Note: the PDK is modified. The flow below ran on ASAP7 with modified .lib files, in which the cells' delays, pin capacitances and power were randomly rescaled. The results are therefore not those of the original ASAP7. The other PDK files (.lef, .gds, wire RC) are unchanged.

<file path="config.mk">
export PLATFORM = asap7
export DESIGN_NAME = align_batch_sched
export DESIGN_NICKNAME = d
export VERILOG_FILES = /design/src/rtl/align_batch_sched.sv
export SDC_FILE = /design/constraint.sdc
export NUM_CORES = 1
export LEC_CHECK = 0
export ABC_AREA = 1
export BUFFER_PORTS_ARGS = -buffer_cell BUFx4_ASAP7_75t_R
export CORE_MARGIN = 1
export CORE_UTILIZATION = 40
export CORNER = WC
export CTS_CLUSTER_SIZE = 24
export DETAILED_ROUTE_END_ITERATION = 8
export MAX_ROUTING_LAYER = M5
export PLACE_DENSITY = 0.6
export SLEW_MARGIN = 20
export SYNTH_ARGS = -nofsm -noshare
export SYNTH_HDL_FRONTEND = slang
export SYNTH_SLANG_ARGS = --single-unit
export WC_NLDM_LIB_FILES = /design/modified/asap7sc7p5t_AO_RVT_SS_nldm_211120.lib /design/modified/asap7sc7p5t_INVBUF_RVT_SS_nldm_220122.lib /design/modified/asap7sc7p5t_OA_RVT_SS_nldm_211120.lib /design/modified/asap7sc7p5t_SIMPLE_RVT_SS_nldm_211120.lib /design/modified/asap7sc7p5t_SEQ_RVT_SS_nldm_220123.lib
</file>
<file path="constraint.sdc">
# times in ps, capacitances in fF
create_clock -name i_clk -period 440 [get_ports i_clk]
set_clock_uncertainty 5 [all_clocks]
set_input_delay 110 -clock i_clk [delete_from_list [all_inputs] [get_ports i_clk]]
set_output_delay 110 -clock i_clk [all_outputs]
set_load 5 [all_outputs]
</file>
<file path="src/rtl/align_batch_sched.sv">
// Batch scheduler ahead of the alignment stage: buffers up to DEPTH partial
// products, tracks the batch max exponent, then issues them one per cycle.
module align_batch_sched #(
  parameter int unsigned DEPTH = 9,
  parameter int unsigned EXP_W = 6,
  parameter int unsigned PP_W  = 4,
  parameter int unsigned QF_W  = 5
) (
  input  logic             i_clk,
  input  logic             i_rst_n,
  input  logic             in_valid,
  output logic             in_ready,
  input  logic [PP_W-1:0]  in_pp,
  input  logic [EXP_W-1:0] in_exp,
  input  logic [QF_W-1:0]  in_Q_frac,
  input  logic             in_last,
  output logic             o_valid,
  output logic [PP_W-1:0]  o_denorm_pp,
  output logic [EXP_W-1:0] o_exp,
  output logic [EXP_W-1:0] o_max_exp,
  output logic [QF_W-1:0]  o_Q_frac,
  output logic [3:0]       o_lane,
  output logic             o_last,
  output logic             o_busy
);

  localparam logic [3:0] LAST_IDX = 4'(DEPTH - 1);

  typedef enum logic {
    COLLECT,
    ISSUE
  } state_e;

  state_e           state_q, state_d;
  logic [3:0]       wr_ptr_q, wr_ptr_d;
  logic [3:0]       rd_ptr_q, rd_ptr_d;
  logic [3:0]       cnt_q, cnt_d;
  logic [EXP_W-1:0] max_q, max_d;
  logic             seen_q, seen_d;
  logic [QF_W-1:0]  qf_q, qf_d;

  logic [PP_W-1:0]  pp_mem_q  [DEPTH];
  logic [EXP_W-1:0] exp_mem_q [DEPTH];

  logic             accept;
  logic             live;
  logic             base_seen;
  logic [EXP_W-1:0] base_max;

  assign accept    = in_valid && (state_q == COLLECT);
  assign live      = |in_pp[PP_W-2:0];
  // The first beat of a batch starts the max search fresh, so no clear is needed between batches.
  assign base_seen = (wr_ptr_q == '0) ? 1'b0 : seen_q;
  assign base_max  = (wr_ptr_q == '0) ? '0 : max_q;

  always_ff @(posedge i_clk or negedge i_rst_n) begin
    if (!i_rst_n) begin
      state_q  <= COLLECT;
      wr_ptr_q <= '0;
      rd_ptr_q <= '0;
      cnt_q    <= '0;
      max_q    <= '0;
      seen_q   <= 1'b0;
      qf_q     <= '0;
    end else begin
      state_q  <= state_d;
      wr_ptr_q <= wr_ptr_d;
      rd_ptr_q <= rd_ptr_d;
      cnt_q    <= cnt_d;
      max_q    <= max_d;
      seen_q   <= seen_d;
      qf_q     <= qf_d;
    end
  end

  always_ff @(posedge i_clk) begin
    if (accept) begin
      pp_mem_q[wr_ptr_q]  <= in_pp;
      exp_mem_q[wr_ptr_q] <= in_exp;
    end
  end

  always_comb begin
    state_d  = state_q;
    wr_ptr_d = wr_ptr_q;
    rd_ptr_d = rd_ptr_q;
    cnt_d    = cnt_q;
    max_d    = max_q;
    seen_d   = seen_q;
    qf_d     = qf_q;
    unique case (state_q)
      COLLECT: begin
        if (accept) begin
          wr_ptr_d = wr_ptr_q + 4'd1;
          if (wr_ptr_q == '0) qf_d = in_Q_frac;
          max_d  = base_max;
          seen_d = base_seen;
          if (live) begin
            seen_d = 1'b1;
            if (!base_seen || (in_exp > base_max)) max_d = in_exp;
          end
          if (in_last || (wr_ptr_q == LAST_IDX)) begin
            cnt_d    = wr_ptr_q + 4'd1;
            rd_ptr_d = '0;
            wr_ptr_d = '0;
            state_d  = ISSUE;
          end
        end
      end
      ISSUE: begin
        if (rd_ptr_q == cnt_q - 4'd1) begin
          state_d  = COLLECT;
          wr_ptr_d = '0;
          rd_ptr_d = '0;
        end else begin
          rd_ptr_d = rd_ptr_q + 4'd1;
        end
      end
      default: state_d = COLLECT;
    endcase
  end

  always_comb begin
    in_ready    = (state_q == COLLECT);
    o_valid     = 1'b0;
    o_busy      = 1'b0;
    o_denorm_pp = '0;
    o_exp       = '0;
    o_max_exp   = '0;
    o_Q_frac    = '0;
    o_lane      = '0;
    o_last      = 1'b0;
    if (state_q == ISSUE) begin
      o_valid     = 1'b1;
      o_busy      = 1'b1;
      o_denorm_pp = pp_mem_q[rd_ptr_q];
      o_exp       = exp_mem_q[rd_ptr_q];
      o_max_exp   = max_q;
      o_Q_frac    = qf_q;
      o_lane      = rd_ptr_q;
      o_last      = (rd_ptr_q == cnt_q - 4'd1);
    end
  end

endmodule

</file>
<file path="asap7_excerpts/config.mk">
# Excerpt of asap7/config.mk
# The design's config.mk overrides what is set with ?=.
export DONT_USE_CELLS          = *x1p*_ASAP7* *xp*_ASAP7*
export DONT_USE_CELLS          += SDF* ICG*
export PLACE_DENSITY ?= 0.60
export MIN_ROUTING_LAYER       ?= M2
export MIN_CLK_ROUTING_LAYER   ?= M4
export MAX_ROUTING_LAYER       ?= M7
</file>
<file path="asap7_excerpts/tech.lef">
# Excerpt of asap7/lef/asap7_tech_1x_201209.lef
LAYER M2
  TYPE ROUTING ;
  DIRECTION HORIZONTAL ;
  WIDTH 0.018 ;
  PITCH 0.045 0.036 ;
END M2
LAYER M3
  TYPE ROUTING ;
  DIRECTION VERTICAL ;
  PITCH 0.036 ;
  WIDTH 0.018 ;
END M3
LAYER M4
  TYPE ROUTING ;
  DIRECTION HORIZONTAL ;
  PITCH 0.048 ;
  WIDTH 0.024 ;
END M4
LAYER M5
  TYPE ROUTING ;
  DIRECTION VERTICAL ;
  PITCH 0.048 ;
  WIDTH 0.024 ;
END M5
LAYER M6
  TYPE ROUTING ;
  DIRECTION HORIZONTAL ;
  PITCH 0.064 ;
  WIDTH 0.032 ;
END M6
LAYER M7
  TYPE ROUTING ;
  DIRECTION VERTICAL ;
  PITCH 0.064 ;
  WIDTH 0.032 ;
  TYPE ROUTING ;
  DIRECTION VERTICAL ;
END M7
# Excerpt of asap7/lef/asap7sc7p5t_28_R_1x_220121a.lef
SITE asap7sc7p5t
  CLASS CORE ;
  SIZE 0.054 BY 0.270 ;
END asap7sc7p5t
</file>
<file path="asap7_excerpts/setRC.tcl">
# Excerpt of asap7/setRC.tcl
# kohm/um and fF/um, for estimates until the routed wires are extracted.
set_layer_rc -layer M2 -resistance 4.62311E-02 -capacitance 1.84542E-01
set_layer_rc -layer M3 -resistance 3.63251E-02 -capacitance 1.53955E-01
set_layer_rc -layer M4 -resistance 2.03083E-02 -capacitance 1.89434E-01
set_layer_rc -layer M5 -resistance 1.93005E-02 -capacitance 1.71593E-01
set_layer_rc -layer M6 -resistance 1.18619E-02 -capacitance 1.76146E-01
set_layer_rc -layer M7 -resistance 1.25311E-02 -capacitance 1.47030E-01
set_wire_rc -signal -resistance 3.23151E-02 -capacitance 1.73323E-01
set_wire_rc -clock -resistance 5.13971E-02 -capacitance 1.44549E-01
</file>
<file path="asap7_excerpts/modified/cells.lib">
/* modified .lib: these are not the original PDK's values */
/* Excerpt of the modified library that the flow read. It holds, for a selection of cell families,
   the type with the most total area after synthesis of run 1. Some cells of the worst setup path
   after synthesis of run 1 are included. Delay tables are given for some arcs of that path, cut to
   the rows and columns near its slews and loads. Of an arc's conditions, only those that set its
   delay on the path are kept. Further tables are examples, with their first few index points only.
   Units and nominal conditions, the same in each file, are given once. Everything else is left out.
   */
/* /design/modified/asap7sc7p5t_AO_RVT_SS_nldm_211120.lib (modified) */
library (asap7sc7p5t_AO_RVT_SS_nldm_211120) {
  delay_model : table_lookup;
  capacitive_load_unit (1,ff);
  leakage_power_unit : "1pW";
  time_unit : "1ps";
  voltage_unit : "1V";
  input_threshold_pct_fall : 50;
  input_threshold_pct_rise : 50;
  nom_voltage : 0.63;
  output_threshold_pct_fall : 50;
  output_threshold_pct_rise : 50;
  slew_lower_threshold_pct_fall : 10;
  slew_lower_threshold_pct_rise : 10;
  slew_upper_threshold_pct_fall : 90;
  slew_upper_threshold_pct_rise : 90;
  lu_table_template (delay_template_7x7_x1) {
    variable_1 : input_net_transition;
    variable_2 : total_output_net_capacitance;
  }
  power_lut_template (power_template_7x7_x1) {
    variable_1 : input_transition_time;
    variable_2 : total_output_net_capacitance;
  }
  cell (AO21x1_ASAP7_75t_R) {
    area : 0.08748;
    leakage_power () {
      value : 3127.32;
    }
    pin (Y) {
      direction : output;
      function : "(A1 * A2) + (B)";
      timing () {
        related_pin : "B";
        timing_sense : positive_unate;
        timing_type : combinational;
        when : "(!A1 * A2)";
        cell_fall (delay_template_7x7_x1) {
          index_1 ("40, 80");
          index_2 ("0.72, 1.44");
          values ( \
            "26.1409, 29.2003", \
            "30.6241, 33.9053" \
          );
        }
      }
      internal_power () {
        related_pin : "B";
        when : "(!A1 * !A2)";
        rise_power (power_template_7x7_x1) {
          index_1 ("5, 10, 20");
          index_2 ("0.72, 1.44, 2.88");
          values ( \
            "0.128805, 0.133031, 0.13626", \
            "0.125074, 0.129463, 0.132997", \
            "0.118214, 0.122097, 0.126495" \
          );
        }
      }
    }
    pin (A1) {
      direction : input;
      capacitance : 0.493926;
    }
    pin (A2) {
      direction : input;
      capacitance : 0.507122;
    }
    pin (B) {
      direction : input;
      capacitance : 0.507975;
    }
  }
}
/* /design/modified/asap7sc7p5t_INVBUF_RVT_SS_nldm_220122.lib (modified) */
library (asap7sc7p5t_INVBUF_RVT_SS_nldm_211120) {
  lu_table_template (delay_template_7x7_x1) {
    variable_1 : input_net_transition;
    variable_2 : total_output_net_capacitance;
  }
  cell (BUFx2_ASAP7_75t_R) {
    area : 0.0729;
    leakage_power () {
      value : 4073.54;
    }
    pin (Y) {
      direction : output;
      function : "A";
    }
    pin (A) {
      direction : input;
      capacitance : 0.440655;
    }
  }
  cell (BUFx3_ASAP7_75t_R) {
    area : 0.08748;
    pin (Y) {
      direction : output;
      function : "A";
      timing () {
        related_pin : "A";
        timing_sense : positive_unate;
        timing_type : combinational;
        cell_fall (delay_template_7x7_x1) {
          index_1 ("40, 80");
          index_2 ("1.44, 2.88, 5.76");
          values ( \
            "35.1872, 38.3831, 43.7748", \
            "45.2522, 48.7546, 54.3823" \
          );
        }
      }
    }
    pin (A) {
      direction : input;
      capacitance : 0.511305;
    }
  }
  cell (INVx1_ASAP7_75t_R) {
    area : 0.04374;
    leakage_power () {
      value : 1584.03;
    }
    pin (Y) {
      direction : output;
      function : "!A";
    }
    pin (A) {
      direction : input;
      capacitance : 0.61928;
    }
  }
  cell (INVx2_ASAP7_75t_R) {
    area : 0.05832;
    pin (Y) {
      direction : output;
      function : "!A";
      timing () {
        related_pin : "A";
        timing_sense : negative_unate;
        timing_type : combinational;
        cell_rise (delay_template_7x7_x1) {
          index_1 ("20, 40");
          index_2 ("5.76, 11.52, 23.04");
          values ( \
            "29.5288, 48.4356, 86.4351", \
            "37.2494, 56.1365, 94.1406" \
          );
        }
      }
    }
    pin (A) {
      direction : input;
      capacitance : 1.18702;
    }
  }
}
/* /design/modified/asap7sc7p5t_OA_RVT_SS_nldm_211120.lib (modified) */
library (asap7sc7p5t_OA_RVT_SS_nldm_211120) {
  lu_table_template (delay_template_7x7_x1) {
    variable_1 : input_net_transition;
    variable_2 : total_output_net_capacitance;
  }
  cell (OA21x2_ASAP7_75t_R) {
    area : 0.10206;
    leakage_power () {
      value : 5765.02;
    }
    pin (Y) {
      direction : output;
      function : "(A1 * B) + (A2 * B)";
    }
    pin (A1) {
      direction : input;
      capacitance : 0.559175;
    }
    pin (A2) {
      direction : input;
      capacitance : 0.591787;
    }
    pin (B) {
      direction : input;
      capacitance : 0.579453;
    }
  }
  cell (OAI22x1_ASAP7_75t_R) {
    area : 0.1458;
    pin (Y) {
      direction : output;
      function : "(!A1 * !A2) + (!B1 * !B2)";
      timing () {
        related_pin : "B1";
        timing_sense : negative_unate;
        timing_type : combinational;
        when : "(A1 * A2 * !B2)";
        cell_rise (delay_template_7x7_x1) {
          index_1 ("10, 20, 40");
          index_2 ("1.44, 2.88, 5.76");
          values ( \
            "14.1082, 19.6216, 30.604", \
            "15.6278, 21.1776, 32.1554", \
            "18.6007, 24.1895, 35.1691" \
          );
        }
      }
    }
    pin (A1) {
      direction : input;
      capacitance : 1.07515;
    }
    pin (A2) {
      direction : input;
      capacitance : 1.22602;
    }
    pin (B1) {
      direction : input;
      capacitance : 0.98119;
    }
    pin (B2) {
      direction : input;
      capacitance : 1.13193;
    }
  }
}
/* /design/modified/asap7sc7p5t_SIMPLE_RVT_SS_nldm_211120.lib (modified) */
library (asap7sc7p5t_SIMPLE_RVT_SS_nldm_211120) {
  lu_table_template (delay_template_7x7_x1) {
    variable_1 : input_net_transition;
    variable_2 : total_output_net_capacitance;
  }
  power_lut_template (power_template_7x7_x1) {
    variable_1 : input_transition_time;
    variable_2 : total_output_net_capacitance;
  }
  cell (AND2x2_ASAP7_75t_R) {
    area : 0.08748;
    leakage_power () {
      value : 4968.61;
    }
    pin (Y) {
      direction : output;
      function : "(A * B)";
      timing () {
        related_pin : "A";
        timing_sense : positive_unate;
        timing_type : combinational;
        cell_rise (delay_template_7x7_x1) {
          index_1 ("5, 10");
          index_2 ("1.44, 2.88");
          values ( \
            "17.2823, 20.7476", \
            "18.1532, 21.6168" \
          );
        }
      }
    }
    pin (A) {
      direction : input;
      capacitance : 0.380372;
    }
    pin (B) {
      direction : input;
      capacitance : 0.41683;
    }
  }
  cell (NAND2x1_ASAP7_75t_R) {
    area : 0.08748;
    leakage_power () {
      value : 1223.88;
    }
    pin (Y) {
      direction : output;
      function : "(!A) + (!B)";
      timing () {
        related_pin : "B";
        timing_sense : negative_unate;
        timing_type : combinational;
        cell_fall (delay_template_7x7_x1) {
          index_1 ("40, 80, 160");
          index_2 ("2.88, 5.76, 11.52");
          values ( \
            "29.674, 42.2257, 66.4338", \
            "39.2232, 54.9557, 80.0019", \
            "51.5014, 73.3702, 105.611" \
          );
        }
      }
    }
    pin (A) {
      direction : input;
      capacitance : 1.02664;
    }
    pin (B) {
      direction : input;
      capacitance : 1.02613;
    }
  }
  cell (NOR2x1_ASAP7_75t_R) {
    area : 0.08748;
    leakage_power () {
      value : 1758.29;
    }
    pin (Y) {
      direction : output;
      function : "(!A * !B)";
      timing () {
        related_pin : "A";
        timing_sense : negative_unate;
        timing_type : combinational;
        cell_rise (delay_template_7x7_x1) {
          index_1 ("5, 10, 20");
          index_2 ("0.72, 1.44");
          values ( \
            "10.4585, 13.9461", \
            "11.6826, 15.196", \
            "13.8017, 17.3413" \
          );
        }
      }
      internal_power () {
        related_pin : "B";
        rise_power (power_template_7x7_x1) {
          index_1 ("5, 10");
          index_2 ("0.72, 1.44");
          values ( \
            "0.168319, 0.170769", \
            "0.163806, 0.166745" \
          );
        }
      }
    }
    pin (A) {
      direction : input;
      capacitance : 1.03423;
    }
    pin (B) {
      direction : input;
      capacitance : 1.05122;
    }
  }
  cell (TIEHIx1_ASAP7_75t_R) {
    area : 0.04374;
    leakage_power () {
      value : 2.06519;
    }
    pin (H) {
      direction : output;
      function : "1";
    }
  }
  cell (XOR2x2_ASAP7_75t_R) {
    area : 0.16038;
    leakage_power () {
      value : 5562.69;
    }
    pin (Y) {
      direction : output;
      function : "(A * !B) + (!A * B)";
      timing () {
        related_pin : "A";
        timing_sense : positive_unate;
        timing_type : combinational;
        when : "!B";
        cell_rise (delay_template_7x7_x1) {
          index_1 ("5, 10, 20");
          index_2 ("1.44, 2.88");
          values ( \
            "33.3685, 39.5361", \
            "34.8399, 40.9943", \
            "37.3745, 43.5287" \
          );
        }
      }
    }
    pin (A) {
      direction : input;
      capacitance : 0.804892;
    }
    pin (B) {
      direction : input;
      capacitance : 0.856098;
    }
  }
}
/* /design/modified/asap7sc7p5t_SEQ_RVT_SS_nldm_220123.lib (modified) */
library (asap7sc7p5t_SEQ_RVT_SS_nldm_220123) {
  lu_table_template (delay_template_7x7) {
    variable_1 : input_net_transition;
    variable_2 : total_output_net_capacitance;
  }
  power_lut_template (passive_power_template_7x1) {
    variable_1 : input_transition_time;
  }
  cell (DFFASRHQNx1_ASAP7_75t_R) {
    area : 0.37908;
    pin (QN) {
      direction : output;
      function : "IQN";
      timing () {
        related_pin : "CLK";
        timing_sense : non_unate;
        timing_type : rising_edge;
        cell_fall (delay_template_7x7) {
          index_1 ("5, 10");
          index_2 ("1.44, 2.88, 5.76");
          values ( \
            "56.51, 65.4532, 78.3997", \
            "57.6775, 66.6225, 79.5602" \
          );
        }
      }
    }
    pin (CLK) {
      direction : input;
      capacitance : 0.342846;
    }
    pin (D) {
      direction : input;
      capacitance : 0.416971;
    }
    pin (RESETN) {
      direction : input;
      capacitance : 0.55618;
    }
    pin (SETN) {
      direction : input;
      capacitance : 0.810864;
    }
    ff (IQN,IQNN) {
      clear : "!SETN";
      clocked_on : "CLK";
      next_state : "!D";
      preset : "!RESETN";
    }
  }
  cell (DFFHQNx1_ASAP7_75t_R) {
    area : 0.2916;
    leakage_power () {
      value : 4061.23;
    }
    pin (QN) {
      direction : output;
      function : "IQN";
    }
    pin (CLK) {
      direction : input;
      capacitance : 0.352844;
      internal_power () {
        when : "(!D * !QN)";
        fall_power (passive_power_template_7x1) {
          index_1 ("5, 10");
          values ( \
            "0.38812, 0.386311" \
          );
        }
      }
    }
    pin (D) {
      direction : input;
      capacitance : 0.414534;
    }
    ff (IQN,IQNN) {
      clocked_on : "CLK";
      next_state : "!D";
    }
  }
}
</file>
Results with the modified .lib:
# Yosys cells after proc, flatten, opt, wreduce, memory -nomap -nowiden
# Memories as Yosys holds them, arrays and structs flattened.
# Index checks and enable logic that the tools add are counted.
[op_classes]
addsub = 3
n_lt_le_gt_ge = 1
n_eq_ne = 5
mux = 26
n_bitwise = 1
reduce_logical = 11
[op_table]
columns = ["op", "count"]
rows = [
  ["$mux 4", 8],
  ["$mux 6", 5],
  ["$pmux 4 s2", 2],
  ["$mux 1", 9],
  ["$add 4x1->4 const B", 2],
  ["$gt 6x6->1", 1],
  ["$ne 2x1->1 const B", 3],
  ["$reduce_and 2->1", 3],
  ["$reduce_and 3->1", 2],
  ["$mux 5", 1],
  ["$eq 4x4->1", 1],
  ["$eq 4x4->1 const B", 1],
  ["$logic_not 4->1", 1],
  ["$sub 4x1->4 const B", 1],
  ["$reduce_or 3->1", 1],
  ["$logic_or 1x1->1", 2],
  ["$pmux 1 s2", 1],
  ["$logic_and 1x1->1", 1],
  ["$logic_not 1->1", 1],
  ["$not 1->1", 1],
]
[totals]
ff_bits = 25
ram_bits = 90
in_bits = 19
memories = 2
[mem_list]
columns = ["memory", "depth", "width", "read_ports", "rd_clocked_by_memory_dff", "write_ports", "line_no", "rtl"]
rows = [
  ["exp_mem_q", 9, 6, 1, 0, 1, "43", "logic [EXP_W-1:0] exp_mem_q [DEPTH];"],
  ["pp_mem_q", 9, 4, 1, 0, 1, "42", "logic [PP_W-1:0] pp_mem_q [DEPTH];"],
]

# Longest topological paths before layout
# Gate-level depths: netlist of run 1.
[depth]
word_depth = 6
depth_mapped = 10
mapped_depth_nobuf = 9

# Worst setup path before layout of run 1
# Ideal clock, no wire load.
[synth_timing]
kind = "flip-flop to output port"
startpoint = "register state_q"
endpoint = "output o_denorm_pp[0]"
t_arrival_ps = 265.4
path_slack_ps = 59.6
stages_incl_launch_ff = 6
n_path_buf = 1
cell_sequence = "DFFASRHQNx1 -> BUFx3 -> INVx2 -> NAND2x1 -> AO21x1 -> OAI22x1"
[synth_between]
elab_chain_len = 1
[synth_rtl]
columns = ["element", "line_no", "rtl"]
rows = [
  ["start: declaration", "34", "state_e state_q, state_d;"],
  ["start signal: assignment", "66", "state_q <= state_d;"],
  ["$mux 4", "133", "if (state_q == ISSUE) begin"],
  ["end: declaration", "18", "output logic [PP_W-1:0] o_denorm_pp,"],
]
# No other way between the ends.

# Worst setup path after layout of run 1
[layout_timing]
startpoint = "register rd_ptr_q[0]"
endpoint = "output o_exp[3]"
[layout_between]
elab_chain_len = 2
[layout_rtl]
columns = ["element", "line_no", "rtl"]
rows = [
  ["start: declaration", "36", "logic [3:0] rd_ptr_q, rd_ptr_d;"],
  ["start signal: assignment", "68", "rd_ptr_q <= rd_ptr_d;"],
  ["$mem_v2 9x6", "-", ""],
  ["$mux 6", "133", ""],
  ["end: declaration", "19", "output logic [EXP_W-1:0] o_exp,"],
]
# No other way between the ends.

# Cells and area after synthesis of run 1, for the excerpt's cell types
[synth_cells_by_type]
columns = ["lib_cell", "count", "area_um2"]
rows = [
  ["DFFHQNx1", 90, 26.244],
  ["AO21x1", 158, 13.822],
  ["NOR2x1", 130, 11.372],
  ["DFFASRHQNx1", 25, 9.477],
  ["OA21x2", 34, 3.470],
  ["BUFx2", 32, 2.333],
  ["OAI22x1", 16, 2.333],
  ["AND2x2", 26, 2.274],
  ["BUFx3", 12, 1.050],
  ["INVx1", 24, 1.050],
  ["XOR2x2", 5, 0.802],
  ["NAND2x1", 6, 0.525],
  ["INVx2", 4, 0.233],
  ["TIEHIx1", 1, 0.044],
  ["other types (10)", 65, 7.625],
  ["total", 628, 82.654],
]

# Worst setup path after synthesis of run 1, arc by arc
# Ideal clock, no wire load.
[synth_path_start]
kind = "flip-flop to output port"
launch_clk_at_ps = 0.0
[synth_path_arcs]
columns = ["lib_cell", "arc", "edges", "input_slew_ps", "fanout", "output_load_fF", "arc_delay_ps"]
rows = [
  ["DFFASRHQNx1", "CLK->QN", "rise->fall", 0.0, 2, 5.51, 76.1],
  ["BUFx3", "A->Y", "fall->fall", 53.4, 6, 4.46, 44.9],
  ["INVx2", "A->Y", "fall->rise", 22.3, 6, 8.63, 39.8],
  ["NAND2x1", "B->Y", "rise->fall", 66.1, 10, 5.08, 47.1],
  ["AO21x1", "B->Y", "fall->fall", 59.1, 1, 0.98, 29.4],
  ["OAI22x1", "B1->Y", "fall->rise", 12.4, 1, 5.00, 28.1],
]
[synth_capture]
t_arrival_ps = 265.4
required_ps = 325.0
path_slack_ps = 59.6

Results with the modified .lib:
==> metrics.md, run 1 <==
| Metric | Value |
|---|---|
| Status | complete, but fails checks |
| Failing checks | setup timing |
| Final setup violation count | 11 |
| Pwr Density | 16200 nW/um2 |
| Critical Path RT | 325 ps |
| Final Slew Violations | 0 |
| Area contributors post-synth | DFFHQNx1, AO21x1, NOR2x1 |
| Post-route ant nets | 0 |
| WL per Instance | 2.05 um |
| FF+latch count, synth | 115 |
| Ant. Diodes | 0 |
| Min Tclk post-route | 490 ps |
| Top Layer Used | M5 |
| Commonest non-fill, non-tap cell in the layout | AO21x1 |
| Non-Filler Instances | 805 |
| Critical path's top delay family | compound AO/OA/AOI/OAI gates |
| GRT overflow | 0 |
| Fin crit share | 1.11 |
| Vias/cell | 6.81 |
| First-pass GRT wire length | 2560 um |
| Placeable core area | 201 um2 |
| LEAKAGE | 2040 nW |
| Drt drc | 0 |
| R2R Path Start | state_q |
| H-tree levels | 4 |
| Die X-Extent | 16.4 um |
| TritonRoute pass-1 iters | 4 |
| Mean area per synthesized cell | 0.132 um2 |
| Max VDD drop | 5990 uV |
| GP Congestion | 0.594 |
| Worst setup margin | -49.9 ps |
| Cell total after placement | 760 |
| Area share of the largest cell type after synthesis | 0.318 |
| IO buf count | 47 |
| Std-Cell Rows | 52 |
| Sum Neg Setup Slack | -529 ps |
| Hold_ws | 23.1 ps |
| 1st-iter DRT viols | 108 |
| Crit Path Max Fanout | 5 |
| Hold buffer count at cts | 0 |
| CTS Buffer Depth | 2 |
| Total number of vias | 5486 |
| Worst Setup Start Kind | flop |
| Worst path cell trace | BUFx6f -> BUFx6f -> AO21x1 -> AO21x1 -> OA21x2 -> OA21x2 -> AO21x1 -> OAI22x1 -> BUFx6f |
| Worst slew pin tran | 139 ps |
| Post-synthesis sequential area ratio | 0.432 |
| Number of fillers in the final layout | 1011 |
| Pre-CTS setup slack | 32.9 ps |
| Library cells used by synthesis | 24 |
| HPWL Detailed | 1120 um |
| Worst-path clk slew | 18 ps |
| Critical path data arrival time | 375 ps |
| Critical-path top delay cell | DFFASRHQNx1 |
| Max Cap Viol | 0 |
| IO Pins | 48 |
| Synthesized cell area | 82.7 um2 |
| Register area | 35.7 um2 |
| Root Driver | BUFx4 |
| Vias in the first global route | 4990 |
| Min-delay worst type | in2async |
| Die Height | 16.4 um |
| Share of cells above drive strength 1 | 0.270 |
| Num CTS Buffers | 17 |
| CTS tree | built |
| Setup crit end kind | output pin |
| Fmax | 2.04 GHz |
| Clock Sinks | 115 |
| Final layout net count | 709 |
| Warnings, synthesis | 1 |
| Commonest non-fill, non-tap cells in the layout | AO21x1, NOR2x1, DFFHQNx1 |
| Utilization after layout | 0.477 |
| Multi-input gate area | 41.2 um2 |
| DRT Wirelength | 1650 um |
| Initial core utilization | 0.411 |
| M3 wire length | 759 um |
| RSZ-0062 raised after global routing | true |
| Final hold violations | 0 |
| Worst setup path startpoint | rd_ptr_q[0] |
| M4 wire len | 102 um |
| CP Buf/Inv Count | 3 |
| Wire length on M2 | 749 um |
| WS Path Type | reg2out |
| Largest net degree at the start of global routing | 32 |
| Largest stage delay, worst path | 63 ps |
| Post-synthesis cell count | 628 |
| Tot GR Track Use | 0.0989 |
| Synth-to-layout area growth | 16.0% |
| Die ar. | 268 um2 |
| Slew margin rel. | 0.567 |
| Later-pin clock latency in the skew report | 110 ps |
| Leading area contributor after synthesis | DFFHQNx1 |
Yosys cell counts, drive strengths merged:
library cell / n
NOR2: 130
OAI21: 23
OAI22: 16
OA21: 34
XNOR2: 1
OA211: 10
AOI22: 1
AND2: 28
BUF: 53
XOR2: 5
DFFHQN: 90
DFFASRHQN: 25
TIEHI: 1
AOI21: 10
INV: 28
AO21: 158
AO221: 1
AND3: 8
NAND2: 6
worst paths after layout:
| path | end | slack (ps) | cells after the start |
|---|---|---|---|
| max in group asynchronous | cnt_q[0] | 378 | 1 |
| min in group i_clk | qf_q[2] | 33 | 2 |
| worst max-delay path | o_exp[3] | -50 | 9 |
| worst max register to register | exp_mem_q[7][4] | 94 | 7 |
| worst min register to register | wr_ptr_q[2] | 51 | 1 |
| worst min-delay path | qf_q[3] | 23 | 1 |
per-layer routing:
layer	global-route usage	vias up
M1	-	2200
M2	0.187	3044
M3	0.141	203
M4	0.0251	39
M5	0.0192	0
M6	-	0
M7	-	-
where the power goes:
part | internal [mW] | switching [mW] | leakage (nW)
clock | 0.166 | 0.0821 | 202
combinational | 0.504 | 0.370 | 1390
sequential | 0.349 | 0.0792 | 451
worst reg2reg max path: stages (launching register included):
cell	delay [ps]
DFFASRHQNx1	65
BUFx6f	33
BUFx6f	34
AND2x2	52
AND3x1	40
AND2x2	51
NOR2x1	34
AO21x1	23
state kept, by name, summed over array words and instances, names as in the netlist:
| signal | flops |
|---|---|
| exp_mem_q | 54 |
| pp_mem_q | 36 |
| max_q | 6 |
| qf_q | 5 |
| cnt_q | 4 |
| rd_ptr_q | 4 |
| wr_ptr_q | 4 |
| seen_q | 1 |
| state_q | 1 |
logic make-up after synthesis:
logic type / synth area share
AOI/OAI and AO/OA: 0.302
xor gates and xnor gates: 0.0116
buffers and inverters: 0.0706
DFF: 0.432
other: 0.000529
and+or+nand+nor: 0.183
layout make-up:
| cell class | count | area share |
|---|---|---|
| Tap cell | 104 | 0.0316 |
| Sequential cell | 115 | 0.373 |
| Inverter | 28 | 0.0141 |
| Clock inverter | 4 | 0.00258 |
| Timing Repair Buffer | 72 | 0.0905 |
| Clock buffer | 26 | 0.0473 |
| Multi-Input combinational cell | 431 | 0.430 |
| Tie cell | 25 | 0.0114 |
stage by stage:
stage	power, mW	instance area (um2)
finish	1.55	95.9
global route	1.60	95.9
CTS	1.54	95.0
detailed placement	1.23	87.9
global placement	1.23	87.9
floorplan	1.12	83.7
timing repair:
action	CTS	global route
setup buffers	5	3
endpoints found under the setup margin	25	19
gates resized for setup	54	17
gates cloned	6	1
hold endpoints to repair	0	0
pin swaps	10	3
Power figures use the tool's default switching activity.
==> run 2: changes to the inputs <==
- SKIP_CTS_REPAIR_TIMING: unset -> 1
- clock period: 440 -> 540 ps (I/O delays scaled with it)
Results with the modified .lib:
==> run 2 against run 1 <==
Net effect: hold slack gained 25 ps; final cell count is the same; sequential power decreased by 19%; clock-buffer cell count down 1; the run now ends clean; worst setup slack improved by 56 ps; largest power group unchanged; core utilization is 0.39 points lower.
==> metrics.md, run 2 (synthesis results as in run 1) <==
| Metric | Value |
|---|---|
| Final layout net count | 707 (-0.28%) |
| LEAKAGE | 1990 nW (-2.4%) |
| Reg2reg end | pp_mem_q[3][0] |
| RSZ-0062 raised after global routing | true |
| Max Cap Viol | 0 (unchanged) |
| Synth-to-layout area growth | 15.1% |
| Largest net degree at the start of global routing | 31 (-3.1%) |
| Min Tclk post-route | 534 ps |
| Non-Filler Instances | 805 (unchanged) |
| Post-route ant nets | 0 (unchanged) |
| Worst-path clk slew | 18 ps (about the same) |
| Largest regs | exp_mem_q x54, pp_mem_q x36, max_q x6 |
| GP Congestion | 0.593 (-0.13%) |
| Placeable core area | 201 um2 (unchanged) |
| Die X-Extent | 16.4 um (unchanged) |
| Hold_ws | 47.8 ps (+24.7 ps) |
| IO Pins | 48 (unchanged) |
| Vias in the first global route | 5067 (+1.5%) |
| Initial core utilization | 0.411 (unchanged) |
| Die ar. | 268 um2 (unchanged) |
| Reg2reg setup slack | 147 ps (+53 ps) |
| Worst Setup Start Kind | flop |
| H-tree levels | 4 (unchanged) |
| Utilization after layout | 0.473 (-0.00392) |
| Tot GR Track Use | 0.100 (+0.00113) |
| Critical Path RT | 400 ps (+75 ps) |
| Final setup violation count | 0 (-11) |
| Cell total after placement | 758 (-0.26%) |
| DRT Wirelength | 1700 um (+3.0%) |
| Die Height | 16.4 um (unchanged) |
| CTS tree | built |
| WS Path Type | reg2out |
| R2R Path Start | state_q |
| Slew margin rel. | 0.407 (-0.159) |
| Worst slew pin tran | 190 ps (+51.0 ps) |
| TritonRoute pass-1 iters | 3 (-1) |
| Later-pin clock latency in the skew report | 112 ps (+2 ps) |
| Setup crit end kind | output pin |
| IO buf count | 47 (unchanged) |
| Crit Path Max Fanout | 10 (+5) |
| GRT overflow | 0 (unchanged) |
| Commonest non-fill, non-tap cell in the layout | AO21x1 |
| Biggest register | exp_mem_q |
| Std-Cell Rows | 52 (unchanged) |
| Num CTS Buffers | 17 (unchanged) |
| 1st-iter DRT viols | 107 (-0.93%) |
| Root Driver | BUFx4 |
| Total number of vias | 5540 (+0.98%) |
| HPWL Detailed | 1120 um (+0.21%) |
| Critical path data arrival time | 394 ps (+19 ps) |
| Clock Sinks | 115 (unchanged) |
| Final Slew Violations | 0 (unchanged) |
| Power Total | 1.26 mW (-19%) |
| Pwr Density | 13200 nW/um2 (-18%) |
| Number of fillers in the final layout | 1032 (+2.1%) |
| Drt drc | 0 (unchanged) |
| Status | finished, final reports clean |
| Share of cells above drive strength 1 | 0.265 (-0.00428) |
| Fmax | 1.87 GHz |
| Final hold violations | 0 (unchanged) |
| First-pass GRT wire length | 2590 um (+1.0%) |
| Min-delay worst type | in2async |
| Largest register FFs | 54 (unchanged) |
| Worst r2r path cells | 5 (-2) |
| Vias/cell | 6.88 (+0.98%) |
| Max VDD drop | 3750 uV (-37%) |
| Fin crit share | 0.989 |
| Ant. Diodes | 0 (unchanged) |
| WL per Instance | 2.11 um (+3.0%) |
| CTS Buffer Depth | 2 (unchanged) |
| Commonest non-fill, non-tap cells in the layout | AO21x1, NOR2x1, DFFHQNx1 |
| Sum Neg Setup Slack | 0 ps (+529 ps) |
[run 2: cell types whose count changed in the layout (fill, tap and decap cells not counted), moves of 2 or more]
cell    delta
BUFx4      +6
BUFx6f     -7
INVx3      +2
BUFx3      +3
BUFx4f     -4
NOR2x2     -2
NOR2x1     +2
[run 2: per-layer routing]
layer / up-vias / wire [um] / track usage
M7: - / 0 / -
M3: 205 / 793 / 0.141
M1: 2198 / - / -
M5: 0 / 39 / 0.0233
M2: 3097 / 763 / 0.190
M4: 40 / 101 / 0.0232
M6: 0 / 0 / -
[run 2: how the worst max path moves through the flow]
stage,start,to,slack (ps),cells after the start
global placement,rd_ptr_q[1],o_exp[5],89,9
finish,rd_ptr_q[0],o_exp[3],6,7
detailed placement,rd_ptr_q[1],o_exp[2],89,9
CTS,rd_ptr_q[1],o_exp[2],-28,9
global route,rd_ptr_q[0],o_exp[5],-7,9
floorplan,state_q,o_denorm_pp[0],135,5
[run 2: critical path: stages (launching register included)]
cell         delay [ps]
DFFASRHQNx1          76
BUFx6f               38
BUFx3                38
AO21x1               23
AO21x1               27
OA211x2              34
OAI22x1              13
BUFx6f               31
[run 2: through the flow]
stage                     setup WS (ps)  instance area, um2
after floorplan                     135                83.7
after global placement             89.5                87.7
after detailed placement           88.9                87.7
after CTS                         -28.0                92.6
after global routing              -6.86                95.1
final                              5.96                95.1
[run 2: report_power, final]
group,leakage [nW],total (mW),switching (mW),internal [mW]
clock,204,0.205,0.0704,0.135
sequential,451,0.348,0.0636,0.284
combinational,1330,0.703,0.300,0.401
[run 2: final cells by class]
class / count / area (um2) / share of cell area
Tap cell: 104 / 3.03 / 0.0319
Inverter: 28 / 1.36 / 0.0143
Sequential cell: 115 / 35.7 / 0.376
Tie cell: 25 / 1.09 / 0.0115
Timing Repair Buffer: 70 / 7.92 / 0.0832
Clock inverter: 7 / 0.452 / 0.00475
Multi-Input combinational cell: 431 / 41.1 / 0.432
Clock buffer: 25 / 4.42 / 0.0465
==> run 3: changes to the inputs <==
- CORE_ASPECT_RATIO: unset -> 1.25
- CTS_CLUSTER_DIAMETER: unset -> 5
- SLEW_MARGIN: 20 -> 10
Results with the modified .lib:
==> run 3 against run 2 <==
Net effect: routed wire length increased by 2.8%; critical path depth grew 1; clock power grew 9%; combinational power barely moved; first-iteration DRC count fell by 33%; sequential share of layout area is 0.33 points lower; final area up 0.87%; fmax grew 1.5%; clock-buffer cell count is 2 higher; sequential power hardly changed; hold slack got worse by 1.5 ps; critical path type unchanged; largest cell class unchanged; largest power group unchanged.
==> metrics.md, run 3 (synthesis results as in run 1) <==
| Metric | Value |
|---|---|
| Largest register FFs | 54 (unchanged) |
| Worst setup path startpoint | rd_ptr_q[1] |
| Die X-Extent | 14.9 um (-9.3%) |
| Reg power frac | 0.274 (-0.003) |
| Share of cells above drive strength 1 | 0.268 (+0.00247) |
| Final hold violations | 0 (unchanged) |
| LEAKAGE | 2010 nW (+0.93%) |
| Max Cap Viol | 0 (unchanged) |
| Slew margin rel. | 0.406 (-0.000887) |
| Later-pin clock latency in the skew report | 109 ps (-2 ps) |
| R2R Path Start | state_q |
| P_int | 835 uW (+1.8%) |
| DRT Wirelength | 1740 um (+2.8%) |
| Sw Share | 0.341 (-0.00423) |
| Vias in the first global route | 5110 (+0.85%) |
| Clock Power Share | 0.176 (+0.013) |
| Vias/cell | 6.81 (-1.0%) |
| IO Pins | 48 (unchanged) |
| Drt drc | 0 (unchanged) |
| Die ar. | 268 um2 (+0.14%) |
| Die Height | 18.1 um (+10%) |
| Fin crit share | 0.974 (-0.0146) |
| Largest net degree at the start of global routing | 26 (-16%) |
| Initial core utilization | 0.405 (-0.00597) |
| WS Path Type | reg2out |
| Net Sw Power | 434 uW (about the same) |
| Min-delay worst type | in2async |
| Hold_ws | 46.3 ps (-1.52 ps) |
| Utilization after layout | 0.471 (-0.00280) |
| Fmax | 1.90 GHz (+1.5%) |
| Tot GR Track Use | 0.101 (+0.000632) |
| Num CTS Buffers | 17 (unchanged) |
| Clock Sinks | 115 (unchanged) |
| Wire length on M2 | 746 um (-2.2%) |
| Final setup violation count | 0 (unchanged) |
| Post-route ant nets | 0 (unchanged) |
| Largest regs | exp_mem_q x54, pp_mem_q x36, max_q x6 |
| Status | finished, final reports clean |
| Ant. Diodes | 0 (unchanged) |
| M4 wire len | 117 um (+16%) |
| Root Driver | BUFx4 |
| Total number of vias | 5585 (+0.81%) |
| Max VDD drop | 3120 uV (-17%) |
| WL per Instance | 2.13 um (+0.89%) |
| Combinational share of power | 0.550 (-0.009) |
| TritonRoute pass-1 iters | 4 (+1) |
| Biggest register | exp_mem_q |
| Setup crit end kind | output pin |
| Pwr Density | 13300 nW/um2 (+0.32%) |
| Worst-path clk slew | 19 ps (about the same) |
| 1st-iter DRT viols | 72 (-33%) |
| M3 wire length | 850 um (+7.2%) |
| Placeable core area | 204 um2 (+1.5%) |
| Commonest non-fill, non-tap cell in the layout | AO21x1 |
| Worst Setup Start Kind | flop |
| Commonest non-fill, non-tap cells in the layout | AO21x1, NOR2x1, DFFHQNx1 |
| H-tree levels | 4 (unchanged) |
| GP Congestion | 0.591 (-0.42%) |
| Crit Path Max Fanout | 5 (-5) |
| Synth-to-layout area growth | 16.1% |
| CTS Buffer Depth | 2 (unchanged) |
| Final layout net count | 708 (+0.14%) |
| Min Tclk post-route | 526 ps (-7.86 ps) |
| HPWL Detailed | 1160 um (+3.3%) |
| First-pass GRT wire length | 2620 um (+1.3%) |
| Critical Path RT | 400 ps (about the same) |
| GRT overflow | 0 (unchanged) |
| CTS tree | built |
| Std-Cell Rows | 59 (+13%) |
| Critical path data arrival time | 386 ps (-8 ps) |
| Final Slew Violations | 0 (unchanged) |
| IO buf count | 47 (unchanged) |
| Worst slew pin tran | 190 ps (+0.284 ps) |
==> run 3: metrics by stage <==
| step | total power, mW | cells | TNS (ps) | cell area (um2) | setup slack [ps] |
|---|---|---|---|---|---|
| floorplan | 0.909 | 652 | 0 | 83.7 | 135 |
| finish | 1.27 | 820 | 0 | 95.9 | 13.8 |
| global route | 1.31 | 820 | -11.8 | 95.9 | -2.36 |
| detailed placement | 1.01 | 772 | 0 | 88.1 | 74.8 |
| global placement | 1.00 | 772 | 0 | 88.1 | 78.0 |
| CTS | 1.23 | 804 | -419 | 93.5 | -40.9 |
==> run 3: layout make-up <==
class                      instances  area (um2)
fill                            1005         108
multi-input combinational        431        41.1
sequential                       115        35.7
timing repair buffer              71        7.80
clock buffer                      27        5.07
tap                              118        3.44
inverter                          28        1.37
tie                               25        1.09
clock inverter                     5       0.321
==> run 3: worst paths after layout <==
path | endpoint | slack [ps] | depth (start not counted)
max in group asynchronous | rd_ptr_q[0] | 453 | 1
worst min register to register | wr_ptr_q[2] | 50 | 1
worst max-delay path | o_denorm_pp[3] | 14 | 8
worst max register to register | pp_mem_q[0][2] | 146 | 6
worst min-delay path | qf_q[0] | 46 | 1
min in group i_clk | wr_ptr_q[2] | 50 | 1
==> run 3: power groups by stage <==
stage | clock, mW | sequential, mW | combinational, mW
6_report | 0.224 | 0.348 | 0.700
3_5_place_dp | 0 | 0.357 | 0.649
5_1_grt | 0.234 | 0.353 | 0.727
3_3_place_gp | 0 | 0.356 | 0.647
2_1_floorplan | 0 | 0.342 | 0.567
4_1_cts | 0.226 | 0.352 | 0.651
==> run 3: worst max-delay path, stage by stage (launching register included) <==
cell         delay, ps
DFFASRHQNx1         73
BUFx6f              36
NOR2x2              14
INVx3               19
BUFx6f              31
OA21x2              22
OA211x2             34
OAI22x1             16
BUFx6f              31
==> run 3: metal layers <==
layer,vias up,part of all wire,global-route usage
M1,2200,-,-
M2,3115,0.43,0.185
M3,240,0.49,0.148
M4,30,0.067,0.0246
M5,0,0.017,0.0199
M6,0,0,-
M7,-,0,-
